<file path="src/rtl/hack_alu_serial.sv">
// Digit-serial Hack ALU: accepts one operation, evaluates zx/nx/zy/ny/f/no DIGIT bits per
// cycle and holds a registered result (out/zr/ng/cy) until the consumer takes it.
module hack_alu_serial #(
  parameter int WIDTH = 16,
  parameter int DIGIT = 4
) (
  input  logic             clk,
  input  logic             rst_n,
  input  logic             in_valid,
  output logic             in_ready,
  input  logic [WIDTH-1:0] x,
  input  logic [WIDTH-1:0] y,
  input  logic             zx,
  input  logic             nx,
  input  logic             zy,
  input  logic             ny,
  input  logic             f,
  input  logic             no,
  output logic             out_valid,
  input  logic             out_ready,
  output logic [WIDTH-1:0] out,
  output logic             zr,
  output logic             ng,
  output logic             cy
);

  localparam int N     = WIDTH / DIGIT;
  localparam int CNT_W = (N > 1) ? $clog2(N) : 1;

  typedef enum logic [1:0] {IDLE, RUN, DONE} state_e;

  state_e state_q, state_d;

  logic             init_q;
  logic [WIDTH-1:0] xs_q, ys_q, acc_q, out_q;
  logic             f_q, no_q, carry_q;
  logic [CNT_W-1:0] cnt_q;
  logic             zr_q, ng_q, cy_q;

  logic             fire, cnt_last, done_entry;
  logic [WIDTH-1:0] x_zero, x_prep, y_zero, y_prep;
  logic [DIGIT-1:0] x_dig, y_dig, dig, dig_o;
  logic [DIGIT:0]   dig_sum;
  logic             carry_d;
  logic [WIDTH+DIGIT-1:0] acc_cat;
  logic [WIDTH-1:0] acc_d;

  // ---------------------------------------------------------------------------
  // FSM: state register
  // ---------------------------------------------------------------------------
  // NOTE: sequential state uses non-blocking (<=) so every flop samples pre-edge values.
  always_ff @(posedge clk or negedge rst_n) begin
    if (!rst_n) begin
      state_q <= IDLE;
      init_q  <= 1'b0;
    end else begin
      state_q <= state_d;
      init_q  <= 1'b1;
    end
  end

  // ---------------------------------------------------------------------------
  // FSM: next-state logic
  // ---------------------------------------------------------------------------
  // NOTE: every comb output gets a default first, so no path can infer a latch.
  always_comb begin
    state_d = state_q;
    unique case (state_q)
      IDLE:    if (fire)      state_d = RUN;
      RUN:     if (cnt_last)  state_d = DONE;
      DONE:    if (out_ready) state_d = IDLE;
      default:                state_d = IDLE;
    endcase
  end

  // ---------------------------------------------------------------------------
  // FSM: outputs (init_q holds in_ready low until the first edge after reset)
  // ---------------------------------------------------------------------------
  always_comb begin
    in_ready  = 1'b0;
    out_valid = 1'b0;
    unique case (state_q)
      IDLE:    in_ready  = init_q;
      DONE:    out_valid = 1'b1;
      default: ;
    endcase
  end

  assign fire       = in_valid && in_ready;
  assign cnt_last   = (cnt_q == CNT_W'(N - 1));
  assign done_entry = (state_q == RUN) && cnt_last;

  // Operand conditioning applied once, at accept time.
  assign x_zero = zx ? '0 : x;
  assign x_prep = nx ? ~x_zero : x_zero;
  assign y_zero = zy ? '0 : y;
  assign y_prep = ny ? ~y_zero : y_zero;

  // One digit step; carry only moves on adds, so it stays 0 for f=0 operations.
  assign x_dig   = xs_q[DIGIT-1:0];
  assign y_dig   = ys_q[DIGIT-1:0];
  assign dig_sum = {1'b0, x_dig} + {1'b0, y_dig} + {{DIGIT{1'b0}}, carry_q};
  assign dig     = f_q ? dig_sum[DIGIT-1:0] : (x_dig & y_dig);
  assign dig_o   = dig ^ {DIGIT{no_q}};
  assign carry_d = f_q ? dig_sum[DIGIT] : carry_q;

  // Result fills from the MSB end; after N digits the first digit sits at the LSB.
  assign acc_cat = {dig_o, acc_q};
  assign acc_d   = acc_cat[WIDTH+DIGIT-1:DIGIT];

  // ---------------------------------------------------------------------------
  // Datapath
  // ---------------------------------------------------------------------------
  always_ff @(posedge clk or negedge rst_n) begin
    if (!rst_n) begin
      xs_q    <= '0;
      ys_q    <= '0;
      acc_q   <= '0;
      f_q     <= 1'b0;
      no_q    <= 1'b0;
      carry_q <= 1'b0;
      cnt_q   <= '0;
      out_q   <= '0;
      zr_q    <= 1'b0;
      ng_q    <= 1'b0;
      cy_q    <= 1'b0;
    end else begin
      if (fire) begin
        xs_q    <= x_prep;
        ys_q    <= y_prep;
        f_q     <= f;
        no_q    <= no;
        carry_q <= 1'b0;
        cnt_q   <= '0;
      end else if (state_q == RUN) begin
        xs_q    <= xs_q >> DIGIT;
        ys_q    <= ys_q >> DIGIT;
        acc_q   <= acc_d;
        carry_q <= carry_d;
        cnt_q   <= cnt_q + CNT_W'(1);
      end
      if (done_entry) begin
        out_q <= acc_d;
        zr_q  <= (acc_d == '0);
        ng_q  <= acc_d[WIDTH-1];
        cy_q  <= carry_d;
      end
    end
  end

  assign out = out_q;
  assign zr  = zr_q;
  assign ng  = ng_q;
  assign cy  = cy_q;

endmodule

</file>
<file path="config.mk">
export PLATFORM = ihp-sg13g2
export DESIGN_NAME = hack_alu_serial
export DESIGN_NICKNAME = d
export VERILOG_FILES = /design/src/rtl/hack_alu_serial.sv
export SDC_FILE = /design/constraint.sdc
export NUM_CORES = 1
export LEC_CHECK = 0
export BUFFER_PORTS_ARGS = -buffer_cell sg13g2_buf_2
export CORE_MARGIN = 24
export CORE_UTILIZATION = 43
export DETAILED_ROUTE_END_ITERATION = 10
export MAX_ROUTING_LAYER = Metal4
export PLACE_DENSITY = 0.63
export SLEW_MARGIN = 30
export SYNTH_ARGS = -nofsm -noshare
export SYNTH_HDL_FRONTEND = slang
export SYNTH_SLANG_ARGS = --single-unit
</file>
<file path="constraint.sdc">
create_clock -name clk -period 2 [get_ports clk]
set_input_delay 0.2 -clock clk [delete_from_list [all_inputs] [get_ports clk]]
set_output_delay 0.2 -clock clk [all_outputs]
set_load 0.01 [all_outputs]
</file>
# After elaboration in Yosys (flattened, before gate mapping)
# Cells that the tools add are included.
[totals]
reg_bits = 75
latchBits = 0
ram_bits = 0
mem_bits_ro = 0
input_bits = 42
out_inout_bits = 21
mem_count = 0
[op_classes]
n_addsub = 3
n_mul = 0
div = 0
n_lt_le_gt_ge = 0
n_eq_ne = 6
shift = 0
mux = 20
bitwise = 5
n_reduce_logical = 7
[op_table]
columns = ["cell", "n"]
rows = [
  ["16-bit 2-to-1 mux", 8],
  ["16-bit inverter", 2],
  ["16-bit logical NOT", 1],
  ["2-bit 2-to-1 mux", 5],
  ["2-bit inequality test, second input constant", 3],
  ["2-bit case mux with 3 select lines", 1],
  ["4-bit by 4-bit adder with 5-bit output", 1],
  ["5-bit by 1-bit adder with 5-bit output", 1],
  ["1-bit 2-to-1 mux", 5],
  ["4-bit bitwise AND", 1],
  ["2-bit equality test, second input constant", 2],
  ["4-bit 2-to-1 mux", 1],
  ["4-bit XOR", 1],
  ["3-bit AND reduction", 1],
  ["2-bit by 1-bit adder with 2-bit output, second input constant", 1],
  ["2-bit by 1-bit equality test with 1-bit output, second input constant", 1],
  ["1-bit logical AND", 2],
  ["2-bit logical NOT", 1],
  ["2-bit AND reduction", 1],
  ["2-bit nonzero test", 1],
  ["1-bit inverter", 1],
]

# Depth between registers and ports, before layout
# Gate-level depths: netlist of the first run.
[depth]
word_depth = 5
mapped_depth = 8
mapped_depth_nobuf = 6

# Worst setup path after synthesis of the first run
# Ideal clock, no wire load.
[synth_timing]
path_type = "register -> register"
from = "register carry_q"
to = "register zr_q, in the netlist zr"
setup_time_ps = 122
arrival_ps = 1128
required_ps = 1878
setup_slack_ps = 750
stages_incl_launch_ff = 9
path_buffers = 2
synth_period_minus_slack_ps = 1250
path_cell_list = "dfrbpq_1 > buf_16 > o21ai_1 > buf_4 > a21oi_2 > nor4_2 > nor2_2 > nor4_2 > mux2_1"
[synth_between]
elab_chain_len = 4
[synth_rtl]
columns = ["element", "line", "rtl"]
rows = [
  ["from (decl)", "36", "logic f_q, no_q, carry_q;"],
  ["from (signal assigned)", "139", "carry_q <= carry_d;"],
  ["5-bit by 1-bit adder with 5-bit output", "102", "assign dig_sum = {1'b0, x_dig} + {1'b0, y_dig} + {{DIGIT{1'b0}}, carry_q};"],
  ["4-bit 2-to-1 mux", "103", "assign dig = f_q ? dig_sum[DIGIT-1:0] : (x_dig & y_dig);"],
  ["4-bit XOR", "104", "assign dig_o = dig ^ {DIGIT{no_q}};"],
  ["16-bit logical NOT", "144", "zr_q <= (acc_d == '0);"],
  ["to (signal assigned)", "144", ""],
  ["to (decl)", "38", "logic zr_q, ng_q, cy_q;"],
]
# Every way passes these cells.
# A chain may end at the register's enable or synchronous reset.

# Worst setup path after layout of the first run
[layout_timing]
from = "register carry_q"
to = "register acc_q[15]"
[layout_between]
elab_chain_len = 3
[layout_rtl]
columns = ["element", "line", "rtl"]
rows = [
  ["5-bit by 1-bit adder with 5-bit output", "102", ""],
  ["4-bit 2-to-1 mux", "103", ""],
  ["4-bit XOR", "104", ""],
  ["to (signal assigned)", "118", "acc_q <= '0;"],
  ["to (signal assigned)", "138", "acc_q <= acc_d;"],
  ["to (decl)", "35", "logic [WIDTH-1:0] xs_q, ys_q, acc_q, out_q;"],
]
# Every way passes these cells.

==> results of run 1 <==
## metal layers
| metal | GRT usage | share of wire | up-vias |
|---|---|---|---|
| Metal5 | - | 0 | - |
| Metal4 | 0 | 0.014 | 0 |
| Metal3 | 0.0952 | 0.48 | 34 |
| Metal2 | 0.133 | 0.51 | 1302 |
| Metal1 | - | - | 1566 |
## where the power goes
group,internal (mW),switching [mW]
registers,2.74,0.296
clock network,0.617,0.400
logic,0.954,0.793
total,4.31,1.49
## synth_stat cells (all sizes together) (2+ instances only)
cell type	n	share of area
and3	2	0.0036
nand3b	2	0.0036
nor4	9	0.018
a21o	4	0.0072
nand3	10	0.013
inv	4	0.0031
and4	2	0.0041
a22oi	5	0.0077
nor2	9	0.010
nor2b	35	0.045
and2	5	0.0064
a21oi	7	0.011
nand2	38	0.040
mux2	55	0.14
nand2b	5	0.0064
xor2	5	0.010
xnor2	34	0.070
buf	34	0.045
o21ai	45	0.058
nand4	3	0.0046
dfrbpq	70	0.48
nor3	3	0.0049
## final timing paths
| kind | endpoint | slack (ns) | from |
|---|---|---|---|
| max in group asynchronous | ys_q[10] | 1.41 | rst_n |
| worst max-delay path | acc_q[15] | 0.51 | carry_q |
| worst min-delay path | state_q[1] | 0.06 | out_ready |
| worst max register to register | acc_q[15] | 0.51 | carry_q |
| worst min register to register | xs_q[12] | 0.29 | xs_q[12] |
| min in group asynchronous | ys_q[15] | 0.07 | rst_n |
## through the flow
| step | total power, mW | instances | util | cell area (sq um) |
|---|---|---|---|---|
| floorplan | 4.36 | 389 | - | 7080 |
| global placement | 4.78 | 459 | 0.478 | 7640 |
| detailed placement | 4.82 | 459 | 0.478 | 7640 |
| CTS | 5.86 | 486 | 0.506 | 8080 |
| global route | 6.16 | 486 | 0.506 | 8080 |
| finish | 5.80 | 486 | 0.506 | 8080 |
## area by class of cell
cell class / count / area (sq um)
sequential: 70 / 3430
clock inverter: 10 / 54.4
clock buffer: 17 / 392
fill: 927 / 7900
tie: 1 / 7.26
multi-input combinational: 280 / 3310
inverter: 4 / 21.8
timing repair buffer: 104 / 869
## kinds of logic (layout without fill, tap and decap cells)
| kind of cell | count (synthesis) | count (layout) | share of synthesized area |
|---|---|---|---|
| and+or+nand+nor | 125 | 125 | 0.163 |
| AOI/OAI and AO/OA | 61 | 61 | 0.0830 |
| buffers and inverters | 38 | 135 | 0.0476 |
| other | 1 | 1 | 0.00102 |
| muxes | 55 | 55 | 0.141 |
| xor gates and xnor gates | 39 | 39 | 0.0799 |
| DFF | 70 | 70 | 0.484 |
## worst max-delay path, cell delays in order, from the launching register on
cell	delay, ns
sg13g2_dfrbpq_1	0.23
sg13g2_o21ai_1	0.33
sg13g2_a21oi_2	0.18
sg13g2_nor4_1	0.31
sg13g2_nor4_2	0.12
sg13g2_mux2_1	0.16
sg13g2_nand2_2	0.04
## state kept, by name (all words and copies together) (netlist names)
register  flops
xs_q         16
zr            1
f_q           1
cy            1
cnt_q         2
ng            1
acc_q        12
out          15
carry_q       1
init_q        1
no_q          1
state_q       2
ys_q         16
==> impl_results.md, run 1 <==
- Post-CTS setup buffer count: 0
- Pins over their fanout limit: 1
- Dominant synthesized flop cell: sg13g2_dfrbpq_1
- Unrepaired setup endpoints after global routing: false
- Routed wire length on Metal4: ~170 um
- Final nets: 520
- CTS Buf Count: 17
- Maximum number of pins on one net before global-route repair: 17
- Root buffer selected by CTS: sg13g2_buf_4
- Yosys cell types: 34
- Routed vias: a little under 3,000
- CP Max Fanout: 7
- Synth-to-Final Area Change: 14.1%
- Setup skew after layout: 0.00529 ns
- Average wire length per cell after detail routing: ~25 um
- Sequential element share of the synthesized area: 0.484
- Area of the die: around 0.031 sq mm
- Highest ir drop seen on vdd: ~13 mV
- Sink count of the clock tree: 70
- Via count normalized by instance count: 5.97
- Startpoint type of the worst setup path: register
- Count of boundary I/O pins: 63
- Required time of the critical path: 2.21 ns
- Mean instance size in the synthesized netlist: 18.2 sq um
- Setup violations, final: 0
- CP endpoint kind: register
- Fraction of layout cells with a size suffix above 1: 0.187
- Static power due to leakage: about 540 nW
- Count of buffers inserted at the top-level ports: 62
- DIE WIDTH: roughly 180 um
- Post-synthesis instance area: between 0.007 and 0.008 sq mm
- Summed negative setup slack over all endpoints: 0 ns
- Antenna diode instance count: 0
- Clock latency on the worst-skew pair: ~0.33 ns
- Vias in the first global route: 3,169
- MaxCap Viol Count: 0
- Detailed placer's ending HPWL: roughly 9500 um
- Worst Setup Slack, final: a little over 0.5 ns
- Critical path type: reg -> reg
- Quantity of gates resized following cts: 0
- Post-layout min period: ~1.5 ns
- Fin crit share: 0.743
- Detail Route Antenna Nets: 0
- Tap cell instance count: 0
- Final hold violation count: 0
- Number of max-slew violations in the final report: 0
- Global route overflow: 0
- First-pass detailed-route iteration total: 4
- Worst hold-check path type: in -> reg
- Placer Congestion: slightly above 0.6
- Metal3 routed WL: 5790 um
- Core Box Area: about 0.016 sq mm
- Setup slack after placement: between 0.5 and 0.6 ns
- Row count: 33
- Most used cells in the layout excluding fill and tap cells: sg13g2_dfrbpq_1, sg13g2_buf_2, sg13g2_mux2_1, sg13g2_o21ai_1, sg13g2_buf_1
- Deepest clock path buffer count: 2
- Number of hold-repair buffers added at the cts stage: 0
- Depth of the worst register-to-register path: 6
- Metal2 Routed Length: 6150 um
- Worst-Margin Slew: ~0.38 ns
- Worst hold path cell count: 3
- Die Y-Extent: about 180 um
- Clock edge transition at the registers on the reported setup and hold paths: 0.03 ns
- DRC marker count from the first detailed-route iteration: about 130
- Post-detailed-route DRC marker count: 0
- Flop and latch count out of synthesis: 70
- Arr. time, crit path: ~1.7 ns
- Fmax: approximately 0.67 GHz
- Worst hold slack across all endpoints: 0.0638 ns
- Initial antenna violation count: 0
- Violations in the final reports: fanout limit
- Status: finished with violations
- First-pass GRT wire length: a little under 20,000 um
- Number of instances in the synthesized netlist: approximately 390
- Ys Warns: 1
- Most common cell after layout, fill and taps aside: sg13g2_dfrbpq_1
- Detailed Route WL: 12,100 um
- Slew Limit Headroom: 0.849
- TritonCTS clock tree: built
- Number of H-tree branching levels: 4
- Total GRT Usage: 0.0777
- Post-synthesis net count: between 400 and 500
- Starting density of the core: 0.443
- Power density relative to cell area: between 700 and 800 mW/mm^2
Note: power is estimated with default switching activity, not from simulation.
==> run 2: changes to the inputs <==
==> constraint.sdc (replaced) <==
create_clock -name clk -period 1.4 [get_ports clk]
set_input_delay 0.14 -clock clk [delete_from_list [all_inputs] [get_ports clk]]
set_output_delay 0.14 -clock clk [all_outputs]
set_load 0.01 [all_outputs]
==> impl_results.md, run 2 (synthesized netlist as in run 1, its figures left out) <==
- CP Max Fanout: 4
- Die Y-Extent: roughly 180 um
- Summed negative setup slack over all endpoints: 0 ns
- Fraction of layout cells with a size suffix above 1: 0.187
- Tap cell instance count: 0
- Row count: 33
- P_int: approximately 6.2 mW
- Pins over their fanout limit: 1
- Fraction of power spent switching nets: 0.255
- Number of H-tree branching levels: 4
- Core Box Area: ~0.016 sq mm
- Antenna diode instance count: 0
- Chain of cells forming the critical path: o21ai_1 -> buf_1 -> and3_1 -> o21ai_1 -> nor4_1 -> a21o_1 -> mux2_1
- Initial antenna violation count: 0
- Static power due to leakage: 536 nW
- Final hold violation count: 0
- Vias in the first global route: 3,207
- Slew Limit Headroom: 0.886
- TritonCTS clock tree: built
- Deepest clock path buffer count: 2
- Startpoint type of the worst setup path: register
- Total GRT Usage: 0.0770
- Power density relative to cell area: 1010 mW/mm^2
- Highest cell delay on the worst timing path: around 0.21 ns
- Quantity of gates resized following cts: 0
- Clock share of power: 0.173
- Critical path type: reg -> reg
- Area of the die: between 0.03 and 0.04 sq mm
- Fmax: around 0.75 GHz
- Clock edge transition at the registers on the reported setup and hold paths: about 0.03 ns
- Fin crit share: 0.952
- Most common cell after layout, fill and taps aside: sg13g2_dfrbpq_1
- CP endpoint kind: register
- MaxCap Viol Count: 0
- Violations in the final reports: fanout limit
- Routed vias: just under 3,000
- First-pass detailed-route iteration total: 4
- Root buffer selected by CTS: sg13g2_buf_4
- Most used cells in the layout excluding fill and tap cells: sg13g2_dfrbpq_1, sg13g2_buf_2, sg13g2_mux2_1, sg13g2_buf_1, sg13g2_o21ai_1
- Cell area after layout: approximately 0.008 sq mm
- Most frequent cell on the critical path: sg13g2_o21ai_1
- Unrepaired setup endpoints after global routing: false
- Sink count of the clock tree: 70
- DIE WIDTH: 176 um
- Clock latency on the worst-skew pair: 0.33 ns
- Detail Route Antenna Nets: 0
- Required time of the critical path: ~1.6 ns
- Area after DPL: 0.00773 sq mm
- Number of max-slew violations in the final report: 0
- Post-CTS setup buffer count: 0
- Highest ir drop seen on vdd: between 10 and 15 mV
- Final nets: 536
- Setup violations, final: 0
- Post-layout min period: ~1.3 ns
- Post-detailed-route DRC marker count: 0
- Detailed placer's ending HPWL: ~9500 um
- Synth-to-Final Area Change: 16.3%
- Detailed Route WL: about 12,000 um
- First-pass GRT wire length: around 20,000 um
- Net switching component of the power: ~2.1 mW
- Via count normalized by instance count: about 5.8
- Worst hold-check path type: in -> reg
- Share of total power in sequential cells: 0.520
- Worst-Margin Slew: about 0.29 ns
- Arr. time, crit path: about 1.6 ns
- Global route overflow: 0
- Count of buffers inserted at the top-level ports: 62
- Starting density of the core: 0.443
- Bufs and invs on worst path: 1
- Number of hold-repair buffers added at the cts stage: 3
- DRC marker count from the first detailed-route iteration: 91
- Status: finished with violations
- Count of boundary I/O pins: between 60 and 70
- Register-to-register path setup slack: 0.07 ns
- Average wire length per cell after detail routing: around 24 um
- Setup skew after layout: about 0.0058 ns
- Top Family by Delay on Critical Path: compound AO/OA/AOI/OAI gates
- Proportion of power drawn by combinational gates: 0.308
- CTS Buf Count: 17
- Maximum number of pins on one net before global-route repair: 17
- Placer Congestion: 0.623
- Slowest CP cell: sg13g2_o21ai_1
- End-of-flow core utilization: 0.515
## run 2: cell types whose count changed in the layout (fill, tap and decap cells not counted)
cell	previous run	this run
sg13g2_buf_1	41	50
sg13g2_buf_2	63	66
sg13g2_dlygate4sd3_1	0	4
## run 2: through the flow
stage               power, mW  hold WS (ns)  instances  setup WS [ns]
floorplan                6.23         0.237        389          0.150
global placement         6.88         0.275        471          0.127
detailed placement       6.93         0.281        471          0.112
CTS                      8.41       0.00681        501         0.0925
global route             8.85        0.0531        502        0.00898
finish                   8.33        0.0530        502         0.0667
## run 2: area by class of cell
class	count	area, sq um
Fill cell	885	7750
Sequential cell	70	3430
Multi-Input combinational cell	280	3310
Timing Repair Buffer	120	1030
Clock buffer	17	392
Clock inverter	10	54.4
Inverter	4	21.8
Tie cell	1	7.26
## run 2: worst paths after layout
path / cells past startpoint / from / endpoint
max: 7 / carry_q / zr
min: 3 / ny / ys_q[12]
max reg2reg: 7 / carry_q / zr
min reg2reg: 2 / xs_q[14] / xs_q[14]
max in group asynchronous: 4 / rst_n / acc_q[13]
min in group asynchronous: 2 / rst_n / ys_q[11]
## run 2: metal layers
layer   global-route usage  part of all wire  wire [um]
Metal2               0.133              0.52       6280
Metal3              0.0924              0.47       5640
Metal4             0.00116             0.015        178
Metal5                   -                 0          0
## run 2: power groups by stage
| stage | Sequential, mW | Combinational, mW | Clock [mW] |
|---|---|---|---|
| global placement | 4.35 | 2.52 | 0 |
| detailed placement | 4.37 | 2.56 | 0 |
| finish | 4.33 | 2.56 | 1.44 |
| global route | 4.44 | 2.85 | 1.56 |
| CTS | 4.35 | 2.59 | 1.47 |
| floorplan | 4.23 | 2.00 | 0 |
## run 2: tightest hold or removal path, delay by kind of cell
| kind | cells | cell delay (ns) |
|---|---|---|
| AOI/OAI and AO/OA | 1 | 0.05 |
| xor gates and xnor gates | 1 | 0.08 |
| buffers and inverters | 1 | 0.08 |
